===== config.mk =====
export PLATFORM = asap7
export DESIGN_NAME = cm0_irq_conditioner
export DESIGN_NICKNAME = d
export VERILOG_FILES = /design/src/rtl/cm0_irq_conditioner.sv
export SDC_FILE = /design/constraint.sdc
export NUM_CORES = 1
export LEC_CHECK = 0
export ABC_CLOCK_PERIOD_IN_PS = 380
export BUFFER_PORTS_ARGS = -buffer_cell BUFx2_ASAP7_75t_R
export CORE_MARGIN = 2
export CORE_UTILIZATION = 50
export CORNER = TC
export CTS_BUF_LIST = BUFx4_ASAP7_75t_R BUFx8_ASAP7_75t_R BUFx16f_ASAP7_75t_R
export DETAILED_ROUTE_END_ITERATION = 8
export PLACE_DENSITY = 0.72
export SETUP_SLACK_MARGIN = 30.0
export SLEW_MARGIN = 5
export SYNTH_ARGS = -nofsm -noshare
export SYNTH_HDL_FRONTEND = slang
export SYNTH_HIERARCHICAL = 1
export SYNTH_MINIMUM_KEEP_SIZE = 0
export SYNTH_SLANG_ARGS = --single-unit
export TNS_END_PERCENT = 10

===== constraint.sdc =====
# times in ps, capacitances in fF
create_clock -name HCLK_i -period 380 [get_ports HCLK_i]
set_input_delay 76 -clock HCLK_i [delete_from_list [all_inputs] [get_ports HCLK_i]]
set_output_delay 76 -clock HCLK_i [all_outputs]
set_load 5 [all_outputs]

===== src/rtl/cm0_irq_conditioner.sv =====
// Interrupt/event conditioning front-end for a Cortex-M0 style core.
// Synchronizes asynchronous IRQ/NMI/event sources, shapes IRQs as level
// or stretched edge pulses, glitch-filters NMI and generates the SysTick
// reference enable together with a constant calibration word.
`timescale 1ns/1ps

module Cm0IrqSync #(
  parameter int DEPTH = 2
) (
  input  logic clk_i,
  input  logic rst_i,
  input  logic d_i,
  output logic q_o
);

  logic [DEPTH-1:0] sync_q;

  // Shift the asynchronous input through DEPTH flops to settle metastability
  always_ff @(posedge clk_i or posedge rst_i) begin
    if (rst_i) begin
      sync_q <= '0;
    end else begin
      sync_q <= {sync_q[DEPTH-2:0], d_i};
    end
  end

  assign q_o = sync_q[DEPTH-1];

endmodule

module cm0_irq_conditioner #(
  parameter int          NUMIRQ   = 32,
  parameter int          SYNC     = 2,
  parameter logic [31:0] EDGEMASK = 32'h0,
  parameter int          STRETCH  = 4,
  parameter int          NMIFILT  = 3,
  parameter int          STDIV    = 100,
  parameter logic [23:0] TENMS    = 24'd999,
  parameter logic        SKEW     = 1'b0
) (
  input  logic        HCLK_i,
  input  logic        HRESET_i,
  input  logic [31:0] IRQSRC_i,
  input  logic        NMISRC_i,
  input  logic        EVSRC_i,
  input  logic        STEN_i,
  output logic [31:0] IRQ_o,
  output logic        NMI_o,
  output logic        RXEV_o,
  output logic        STCLKEN_o,
  output logic [25:0] STCALIB_o
);

  localparam logic [3:0]  STRETCH_VAL = 4'(STRETCH);
  localparam logic [3:0]  NMI_LAST    = 4'(NMIFILT - 1);
  localparam logic [23:0] STDIV_LAST  = 24'(STDIV - 1);

  // ---------------- IRQ lines ----------------
  for (genvar i = 0; i < 32; i++) begin : gLine
    if (i < NUMIRQ) begin : gImpl
      logic sIrq;

      Cm0IrqSync #(.DEPTH(SYNC)) uSync (
        .clk_i (HCLK_i),
        .rst_i (HRESET_i),
        .d_i   (IRQSRC_i[i]),
        .q_o   (sIrq)
      );

      if (EDGEMASK[i]) begin : gEdge
        logic       prev_q;
        logic [3:0] stretchCnt_q;
        logic [3:0] stretchCnt_d;
        logic       irq_q;

        // A rising edge (re)loads the stretch counter, otherwise it runs down to zero
        always_comb begin
          stretchCnt_d = stretchCnt_q;
          if (sIrq && !prev_q) begin
            stretchCnt_d = STRETCH_VAL;
          end else if (stretchCnt_q != 4'd0) begin
            stretchCnt_d = stretchCnt_q - 4'd1;
          end
        end

        // Register edge history, the counter and the IRQ seen while it is non-zero
        always_ff @(posedge HCLK_i or posedge HRESET_i) begin
          if (HRESET_i) begin
            prev_q       <= 1'b0;
            stretchCnt_q <= 4'd0;
            irq_q        <= 1'b0;
          end else begin
            prev_q       <= sIrq;
            stretchCnt_q <= stretchCnt_d;
            irq_q        <= (stretchCnt_d != 4'd0);
          end
        end

        assign IRQ_o[i] = irq_q;
      end else begin : gLevel
        logic irq_q;

        // Level lines simply register the synchronized source
        always_ff @(posedge HCLK_i or posedge HRESET_i) begin
          if (HRESET_i) begin
            irq_q <= 1'b0;
          end else begin
            irq_q <= sIrq;
          end
        end

        assign IRQ_o[i] = irq_q;
      end
    end else begin : gAbsent
      logic unusedSrc;
      assign unusedSrc = IRQSRC_i[i];
      assign IRQ_o[i]  = 1'b0;
    end
  end

  // ---------------- NMI glitch filter ----------------
  logic       sNmi;
  logic       nmi_q;
  logic       nmi_d;
  logic [3:0] nmiFilt_q;
  logic [3:0] nmiFilt_d;

  Cm0IrqSync #(.DEPTH(SYNC)) uNmiSync (
    .clk_i (HCLK_i),
    .rst_i (HRESET_i),
    .d_i   (NMISRC_i),
    .q_o   (sNmi)
  );

  // Count consecutive disagreeing cycles; flip the output once the run is long enough
  always_comb begin
    nmi_d     = nmi_q;
    nmiFilt_d = 4'd0;
    if (sNmi != nmi_q) begin
      if (nmiFilt_q == NMI_LAST) begin
        nmi_d = sNmi;
      end else begin
        nmiFilt_d = nmiFilt_q + 4'd1;
      end
    end
  end

  // NMI filter state
  always_ff @(posedge HCLK_i or posedge HRESET_i) begin
    if (HRESET_i) begin
      nmi_q     <= 1'b0;
      nmiFilt_q <= 4'd0;
    end else begin
      nmi_q     <= nmi_d;
      nmiFilt_q <= nmiFilt_d;
    end
  end

  assign NMI_o = nmi_q;

  // ---------------- Event pulse ----------------
  logic sEv;
  logic evPrev_q;
  logic rxev_q;

  Cm0IrqSync #(.DEPTH(SYNC)) uEvSync (
    .clk_i (HCLK_i),
    .rst_i (HRESET_i),
    .d_i   (EVSRC_i),
    .q_o   (sEv)
  );

  // One registered pulse per synchronized rising edge of the event source
  always_ff @(posedge HCLK_i or posedge HRESET_i) begin
    if (HRESET_i) begin
      evPrev_q <= 1'b0;
      rxev_q   <= 1'b0;
    end else begin
      evPrev_q <= sEv;
      rxev_q   <= sEv && !evPrev_q;
    end
  end

  assign RXEV_o = rxev_q;

  // ---------------- SysTick reference enable ----------------
  logic [23:0] stCnt_q;
  logic [23:0] stCnt_d;
  logic        stclken_q;
  logic        stclken_d;

  // Divide HCLK by STDIV while enabled; disabling parks the counter at zero
  always_comb begin
    stCnt_d   = 24'd0;
    stclken_d = 1'b0;
    if (STEN_i) begin
      if (stCnt_q == STDIV_LAST) begin
        stclken_d = 1'b1;
      end else begin
        stCnt_d = stCnt_q + 24'd1;
      end
    end
  end

  // SysTick divider state
  always_ff @(posedge HCLK_i or posedge HRESET_i) begin
    if (HRESET_i) begin
      stCnt_q   <= 24'd0;
      stclken_q <= 1'b0;
    end else begin
      stCnt_q   <= stCnt_d;
      stclken_q <= stclken_d;
    end
  end

  assign STCLKEN_o = stclken_q;
  assign STCALIB_o = {1'b0, SKEW, TENMS};

endmodule

==> impl_metrics.ini, run 1 <==
[power]
p_per_area_nw_per_um2 = 10100
ir_worst_vdd_mv = 3.44
pwr-share-seq_pct = 35.5
p_switching_mw = 0.284
pwr-share-clk_pct = 53.6
p_sw_share_pct = 28.9
power_frac_comb_pct = 10.9
p_int_mw = 0.697
leakagePower_nw = 62.6

[finish]
antenna_cells = 0
final_common_cell = BUFx2
nFillCells = 693
area_delta_synth_final_pct = 27.7
layout.nets = 738
finalNonFillerCells = 804
multiInputGateArea_sq_um = 10.2
regArea_sq_um = 50.0
drive_above_1_share_pct = 42.6
fin_area_sq_um = 96.8
layout_common_cells = BUFx2, TIEHIx1, DFFASRHQNx1

[route]
m2Wirelength_um = 360
first_iter_violations = 59
final_antenna_net_count = 0
wirelength_um = 1190
drc = 0
via_per_inst = 5.24
dr.pass1.iters = 3
wire_per_inst_um = 1.49
m3_length_um = 638
vias = 4214
wl_m4_um = 140

[floorplan]
die_h_um = 16.3
rows = 45
die_w_um = 16.3
io_pins = 98
start_util_pct = 50.9
dieArea_sq_um = 266
core-area_sq_um = 149

[synthesis]
postSynthCellCount = 474
yosys.cell_types.count = 27
synth_area_sq_um = 75.8
ys_ff_latch = 132
synth-seq-area-share_pct = 66.0
yosys_warnings = 66
synth_area_per_cell_sq_um = 0.160

[placed_design]
placed_cell_area_sq_um = 84.7
preCtsSetupSlack_ps = 77.0
io_buffer_count = 71
place_inst = 698
globalplace.congestion = 0.533
dp_hpwl_um = 865

[sta]
fin_tns_setup_ps = 0
min_period_ps = 303
fin_crit_sh_pct = 79.8
final-hold-violation-count = 0
worstMarginPinSlew_ps = 132
whs_ps = 4.67
final-setup-viol-count = 0
slew_headroom_pct = 58.8
rsz0062_at_grt = no
slew_viol_final = 0
finClkSkew_ps = 6.88
max_freq_mhz = 3300
setup_ws_ps = 76.7

[clock_tree]
cts_setup_buffers = 0
clock_latency_ps = 106
h-tree-depth = 4
cts_buffers = 17
cts_resized = 0
cts_tree = done
cts_root_buf = BUFx4
clk_pin_slew_ps = 14
cts.sinks = 132
ctsHoldBuffers = 70
ctsLongestPathBuffers = 2

[worst_setup_path]
cp.arrival_ps = 384
criticalPathCategory = reg -> reg
cp_max_fo = 6
r2r_end = stCnt_q[23]$_DFF_PP0_
worstSetupEndpointType = flip-flop
start_kind = flip-flop
r2r-start = stCnt_q[0]$_DFF_PP0_
cp-endpoint = stCnt_q[23]$_DFF_PP0_
rrSetupSlack_ps = 77
cp_data_required_time_ps = 461
crit_start = stCnt_q[0]$_DFF_PP0_
ff2ff_path_depth = 4

[global_route]
grt_pass1_vias = 4106
grt_usage_pct = 5.72
grt-ovfl-total = 0
grt_max_degree = 35
grt_pass1_wl_um = 1940

[flow_run]
cap_violations = 0

[outcome]
status = finished, final reports clean

[min_path]
hold_class = in -> reg
-- power groups by stage --
stage / clock, mW / sequential (mW) / combinational [mW]
floorplan: 0 / 0.354 / 0.0785
global placement: 0 / 0.354 / 0.0917
detailed placement: 0 / 0.355 / 0.0931
CTS: 0.533 / 0.349 / 0.105
global route: 0.547 / 0.350 / 0.113
finish: 0.526 / 0.349 / 0.107
-- final cells by class --
class	count	area share (%)
tie	158	7.14
tap	90	2.71
multi-input combinational	97	10.5
clock buffer	18	5.59
clock inverter	14	1.33
sequential	132	51.7
inverter	146	9.69
timing repair buffer	149	11.3
-- state kept, by name, indices dropped and copies added, names as in the netlist --
register,count
gLine.gImpl.gLevel.irq_q,32
evPrev_q,1
STCLKEN_o,1
uEvSync/sync_q,2
NMI_o,1
nmiFilt_q,4
uNmiSync/sync_q,2
RXEV_o,1
gLine.gImpl.uSync/sync_q,64
stCnt_q,24
-- worst max-delay path, cell delays in order, from the launching register on --
cell and delay, ps:
DFFASRHQNx1 78, OR5x1 61, OR5x1 71, OR5x1 58, OAI21x1 10
-- synth_stat cells --
cell / count / share of area [%]
BUFx2: 60 / 5.8
INVx3: 102 / 9.8
OA21x2: 2 / 0.27
NOR3x1: 3 / 0.63
AO32x1: 1 / 0.15
INVx1: 44 / 2.5
AND4x1: 5 / 0.67
TIEHIx1: 35 / 2.0
OAI21x1: 10 / 1.5
OR5x1: 3 / 0.46
AO21x1: 2 / 0.23
OA211x2: 4 / 0.62
NAND2x1: 12 / 1.4
NOR2x1: 2 / 0.23
OR2x2: 3 / 0.35
XOR2x2: 3 / 0.63
OA31x2: 1 / 0.29
AOI21x1: 2 / 0.31
AOI221x1: 2 / 0.54
BUFx3: 3 / 0.35
XNOR2x2: 1 / 0.21
TIELOx1: 1 / 0.058
AND3x1: 13 / 1.5
OR4x1: 8 / 1.1
AND2x2: 6 / 0.69
OR3x1: 14 / 1.6
DFFASRHQNx1: 132 / 66
-- metrics by stage --
stage               total power [mW]  util, %
floorplan                      0.432        -
global placement               0.446     56.9
detailed placement             0.448     56.9
CTS                            0.987     64.8
global route                    1.01     65.0
finish                         0.981     65.0
-- worst min-delay path by stage --
stage                                               from                                        end  slack (ps)  cells after the start
3_5_place_dp   gLine[23].gImpl.uSync/sync_q[1]$_DFF_PP0_     gLine[23].gImpl.gLevel.irq_q$_DFF_PP0_          52                      1
6_report                                    IRQSRC_i[17]  gLine[17].gImpl.uSync/sync_q[0]$_DFF_PP0_           5                      3
3_3_place_gp   gLine[12].gImpl.uSync/sync_q[1]$_DFF_PP0_     gLine[12].gImpl.gLevel.irq_q$_DFF_PP0_          51                      1
2_1_floorplan   gLine[0].gImpl.uSync/sync_q[1]$_DFF_PP0_      gLine[0].gImpl.gLevel.irq_q$_DFF_PP0_          51                      1
5_1_grt                                      IRQSRC_i[7]   gLine[7].gImpl.uSync/sync_q[0]$_DFF_PP0_         0.2                      3
4_1_cts                                     IRQSRC_i[21]  gLine[21].gImpl.uSync/sync_q[0]$_DFF_PP0_           1                      3
-- cells by family (layout without fill, tap and decap cells) --
family / count (synthesis) / count (layout) / synth area share, %
buffers and inverters: 209 / 327 / 18.5
DFF: 132 / 132 / 66.0
and+or+nand+nor: 69 / 69 / 8.62
other: 36 / 158 / 2.08
AOI/OAI and AO/OA: 24 / 24 / 3.94
xor gates and xnor gates: 4 / 4 / 0.847
-- layer usage --
layer | track usage, % | share of wire (%) | up-vias
M7 | 0 | 0 | -
M6 | 0 | 0 | 0
M5 | 1.80 | 4.5 | 0
M4 | 3.70 | 12 | 75
M3 | 12.5 | 53 | 243
M2 | 9.92 | 30 | 2312
M1 | - | - | 1584
Note: power is estimated with default switching activity, not from simulation.
==> run 2, diff against run 1 <==
ABC_CLOCK_PERIOD_IN_PS = 260   (was 380)
PLACE_DENSITY = 0.75   (was 0.72)
clock period = 260 ps   (was 380 ps; I/O delays follow)
==> run 2 against run 1 <==
The flow now finishes with violations (setup timing). Combinational power up 77%. Die area unchanged. Clock power up 52%. Flip-flop and latch count unchanged. Wire length up 24%. Sequential share of layout area down 4.1 points. Hold slack better by 4.4 ps. Sequential power up 46%. Total power up 52%. Highest routed layer unchanged.
==> impl_metrics.ini, run 2 (synthesis gave the netlist of run 1 again) <==
[outcome]
status = complete, but fails checks
violations = setup timing

[finish]
layout_common_cells = BUFx2, TIEHIx1, DFFASRHQNx1
regArea_sq_um = 50.0
finalNonFillerCells = 899
final_common_cell = BUFx2
antenna_cells = 0
drive_above_1_share_pct = 49.4
nFillCells = 572
layout.nets = 834
post-route-util_pct = 70.5
area_delta_synth_final_pct = 38.6
multiInputGateArea_sq_um = 10.2
fin_area_sq_um = 105
largest_register_ff_count = 64
top_regs = gLine.gImpl.uSync/sync_q: 64 flops, gLine.gImpl.gLevel.irq_q: 32 flops, stCnt_q: 24 flops
regMostFlops = gLine.gImpl.uSync/sync_q

[route]
final_antenna_net_count = 0
dr.pass1.iters = 4
via_per_inst = 5.35
wirelength_um = 1480
wire_per_inst_um = 1.65
vias = 4806
wl_m4_um = 182
first_iter_violations = 70
drc = 0
m2Wirelength_um = 433
m3_length_um = 795

[worst_setup_path]
cp_max_fo = 5
criticalPathCategory = reg -> reg
cp_data_required_time_ps = 342
worstSetupEndpointType = flip-flop
cp.arrival_ps = 345
start_kind = flip-flop

[floorplan]
die_h_um = 16.3
die_w_um = 16.3
rows = 45
core-area_sq_um = 149
io_pins = 98
dieArea_sq_um = 266
start_util_pct = 50.9

[clock_tree]
cts_root_buf = BUFx4
ctsLongestPathBuffers = 2
cts_tree = done
cts.sinks = 132
clk_pin_slew_ps = 14
clock_latency_ps = 107
h-tree-depth = 4
cts_buffers = 17

[global_route]
grt_usage_pct = 7.10
grt_pass1_wl_um = 2400
grt_max_degree = 40
grt_pass1_vias = 4786
grt-ovfl-total = 0

[sta]
slew_headroom_pct = 60.9
final-hold-violation-count = 0
max_freq_mhz = 3800
setup_ws_ps = -2.88
rsz0062_at_grt = yes
worstMarginPinSlew_ps = 125
fin_tns_setup_ps = -2.88
whs_ps = 9.08
final-setup-viol-count = 1
finClkSkew_ps = 9.16
fin_crit_sh_pct = 101
min_period_ps = 263
slew_viol_final = 0

[power]
total_power_mw = 1.49
ir_worst_vdd_mv = 5.60
leakagePower_nw = 74.5
p_per_area_nw_per_um2 = 14200

[flow_run]
cap_violations = 0

[placed_design]
dp_hpwl_um = 901
globalplace.congestion = 0.555
place_inst = 722
preCtsSetupSlack_ps = -4.22
placed_cell_area_sq_um = 86.9
io_buffer_count = 71

[min_path]
hold_class = in -> async
[run 2: changes by cell type in the layout (fill, tap and decap cells not counted), sizes merged]
cell	change
BUF	+102
INV	-7
[run 2: layer usage]
layer | vias to the layer above | global-route usage, % | share of wire [%]
M1 | 1775 | - | -
M2 | 2613 | 12.4 | 29
M3 | 343 | 15.7 | 54
M4 | 75 | 4.19 | 12
M5 | 0 | 2.28 | 4.7
M6 | 0 | 0 | 0
M7 | - | 0 | 0
[run 2: worst max-delay path, cell delays in order (launching register included)]
cell	delay, ps
DFFASRHQNx1	61
OR5x1	63
OR5x1	51
BUFx3	27
NAND2x1	11
AND3x1	24
[run 2: final timing paths]
check	from	to	slack (ps)	cells past startpoint
setup / recovery	stCnt_q[3]$_DFF_PP0_	stCnt_q[14]$_DFF_PP0_	-3	5
hold / removal	HRESET_i	gLine[30].gImpl.uSync/sync_q[0]$_DFF_PP0_	9	4
setup reg to reg	stCnt_q[3]$_DFF_PP0_	stCnt_q[14]$_DFF_PP0_	-3	5
hold reg to reg	gLine[18].gImpl.uSync/sync_q[1]$_DFF_PP0_	gLine[18].gImpl.gLevel.irq_q$_DFF_PP0_	44	1
max in group asynchronous	HRESET_i	gLine[15].gImpl.uSync/sync_q[0]$_DFF_PP0_	193	4
min in group HCLK_i	IRQSRC_i[14]	gLine[14].gImpl.uSync/sync_q[0]$_DFF_PP0_	14	5
[run 2: cell type report]
| class | instances | share of cell area [%] |
|---|---|---|
| sequential | 132 | 47.6 |
| clock buffer | 24 | 6.01 |
| timing repair buffer | 245 | 18.1 |
| inverter | 146 | 8.93 |
| tap | 90 | 2.50 |
| clock inverter | 7 | 0.541 |
| multi-input combinational | 97 | 9.69 |
| tie | 158 | 6.58 |
[run 2: report_power, final]
group,switching [mW],internal [mW],leakage (nW)
clock,0.273,0.524,10.4
combinational,0.106,0.0830,41.4
sequential,0.0250,0.483,22.7
total,0.403,1.09,74.5
[run 2: timing repair]
| action | in CTS | in global routing |
|---|---|---|
| hold buffers | 142 | 0 |
| gates resized for setup | 3 | 33 |
| setup buffers | 2 | 2 |
| setup endpoints to repair | 55 | 56 |
| pin swaps | 4 | 16 |
| hold endpoints to repair | 82 | 0 |
==> run 3, diff against run 2 <==
CTS_CLUSTER_DIAMETER = 10   (was default)
SETUP_SLACK_MARGIN = 40.0   (was 30.0)
==> run 3 against run 2 <==
The flow still finishes with violations (setup timing). Clock skew about the same. Flip-flop and latch count unchanged. First-iteration DRC count unchanged. Clock power about the same. Register-to-register slack about the same. Die area unchanged. Hold slack about the same. Combinational power about the same. Critical path depth unchanged.
==> impl_metrics.ini, run 3 (synthesis gave the netlist of run 1 again) <==
[floorplan]
die_w_um = 16.3
rows = 45
start_util_pct = 50.9
core-area_sq_um = 149
die_h_um = 16.3
io_pins = 98
dieArea_sq_um = 266

[worst_setup_path]
cp.arrival_ps = 345
r2r-start = stCnt_q[4]$_DFF_PP0_
r2r_end = stCnt_q[14]$_DFF_PP0_
crit_top_cell = OR5x1
criticalPathCategory = reg -> reg
crit_start = stCnt_q[4]$_DFF_PP0_
start_kind = flip-flop
rrSetupSlack_ps = -3
cp_data_required_time_ps = 342
path_depth = 5
critPathSlowestCell = OR5x1
timing.critical_path.buf_inv = 1
cp_max_fo = 5
path_delay_family = simple AND/OR/NAND/NOR gates
ff2ff_path_depth = 5
path_cells = OR5x1, OR5x1, BUFx3, NAND2x1, AND3x1
critPathMaxStageDelay_ps = 63
worstSetupEndpointType = flip-flop

[outcome]
status = complete, but fails checks
violations = setup timing

[sta]
slew_headroom_pct = 60.9
finClkSkew_ps = 9.16
final-setup-viol-count = 1
setup_ws_ps = -3.08
worstMarginPinSlew_ps = 125
slew_viol_final = 0
fin_tns_setup_ps = -3.08
final-hold-violation-count = 0
max_freq_mhz = 3800
rsz0062_at_grt = yes
min_period_ps = 263
fin_crit_sh_pct = 101

[finish]
nFillCells = 574
top_regs = gLine.gImpl.uSync/sync_q: 64 flops, gLine.gImpl.gLevel.irq_q: 32 flops, stCnt_q: 24 flops
final_common_cell = BUFx2
largest_register_ff_count = 64
drive_above_1_share_pct = 49.4
regMostFlops = gLine.gImpl.uSync/sync_q
antenna_cells = 0
area_delta_synth_final_pct = 38.7
layout.nets = 834
layout_common_cells = BUFx2, TIEHIx1, DFFASRHQNx1

[power]
power_frac_comb_pct = 12.6
pwr-share-clk_pct = 53.3
ir_worst_vdd_mv = 5.60
pwr-share-seq_pct = 34.0
p_sw_share_pct = 27.0
p_switching_mw = 0.403
leakagePower_nw = 74.7
p_per_area_nw_per_um2 = 14200
total_power_mw = 1.49
p_int_mw = 1.09

[placed_design]
globalplace.congestion = 0.555
dp_hpwl_um = 901
io_buffer_count = 71

[route]
via_per_inst = 5.32
wire_per_inst_um = 1.65
m3_length_um = 799
wl_m4_um = 180
wirelength_um = 1480
final_antenna_net_count = 0
dr.pass1.iters = 4
vias = 4782
drc = 0
maxUsedRoutingLayer = M5
m2Wirelength_um = 434
first_iter_violations = 70

[global_route]
grt_max_degree = 40
grt_pass1_vias = 4786
grt-ovfl-total = 0
grt_usage_pct = 7.10
grt_pass1_wl_um = 2400

[clock_tree]
ctsLongestPathBuffers = 2
cts.sinks = 132
cts_root_buf = BUFx4
clock_latency_ps = 107
clk_pin_slew_ps = 14
cts_tree = done
h-tree-depth = 4
cts_buffers = 17

[min_path]
hold_class = in -> async

[flow_run]
cap_violations = 0
## run 3: cell types whose count changed in the layout (fill, tap and decap cells not counted)
cell / change
BUFx3: -1
BUFx6f: +1
## run 3: worst max path at each step
stage | endpoint | slack, ps
floorplan | stCnt_q[23]$_DFF_PP0_ | -15
global placement | stCnt_q[21]$_DFF_PP0_ | -2
detailed placement | stCnt_q[21]$_DFF_PP0_ | -4
CTS | stCnt_q[14]$_DFF_PP0_ | 1
global route | stCnt_q[14]$_DFF_PP0_ | -8
finish | stCnt_q[14]$_DFF_PP0_ | -3
## run 3: layer usage
layer	GRT usage, %	up-vias
M5	2.28	0
M6	0	0
M1	-	1775
M7	0	-
M3	15.7	339
M4	4.19	75
M2	12.4	2593
## run 3: area by class of cell
type / count / area, sq um / share of cell area [%]
Clock buffer: 24 / 6.31 / 6.01
Clock inverter: 7 / 0.569 / 0.541
Inverter: 146 / 9.37 / 8.92
Multi-Input combinational cell: 97 / 10.2 / 9.68
Sequential cell: 132 / 50.0 / 47.6
Tap cell: 90 / 2.62 / 2.50
Tie cell: 158 / 6.91 / 6.58
Timing Repair Buffer: 245 / 19.1 / 18.1
## run 3: power by group through the flow
stage          Clock, mW  Combinational [mW]  Sequential, mW
2_1_floorplan          0               0.115           0.517
3_3_place_gp           0               0.137           0.517
3_5_place_dp           0               0.140           0.518
4_1_cts            0.796               0.181           0.508
5_1_grt            0.820               0.199           0.510
6_report           0.796               0.189           0.508
## run 3: metrics by stage
stage	setup slack (ps)	util [%]	std cells	area [sq um]	hold slack [ps]
finish	-3.08	70.6	899	105	9.08
global route	-8.24	70.6	899	105	5.22
CTS	1.35	70.1	897	104	9.82
detailed placement	-4.22	58.4	722	86.9	51.6
global placement	-1.97	58.4	722	86.9	51.5
floorplan	-15.3	-	596	81.1	33.8
## run 3: repair_timing
| action | 4_1_cts | 5_1_grt |
|---|---|---|
| resized for setup | 3 | 35 |
| setup endpoints to repair | 56 | 56 |
| hold buffers | 142 | 0 |
| endpoints found under the hold margin | 82 | 0 |
| setup buffers | 2 | 2 |
| pin swaps | 4 | 19 |
## run 3: worst reg2reg max path: cells and delay by family (launching register included)
kind                   cells  stage delay [ps]
buffers and inverters      1               27
and+or+nand+nor            4              151
DFF                        1               60
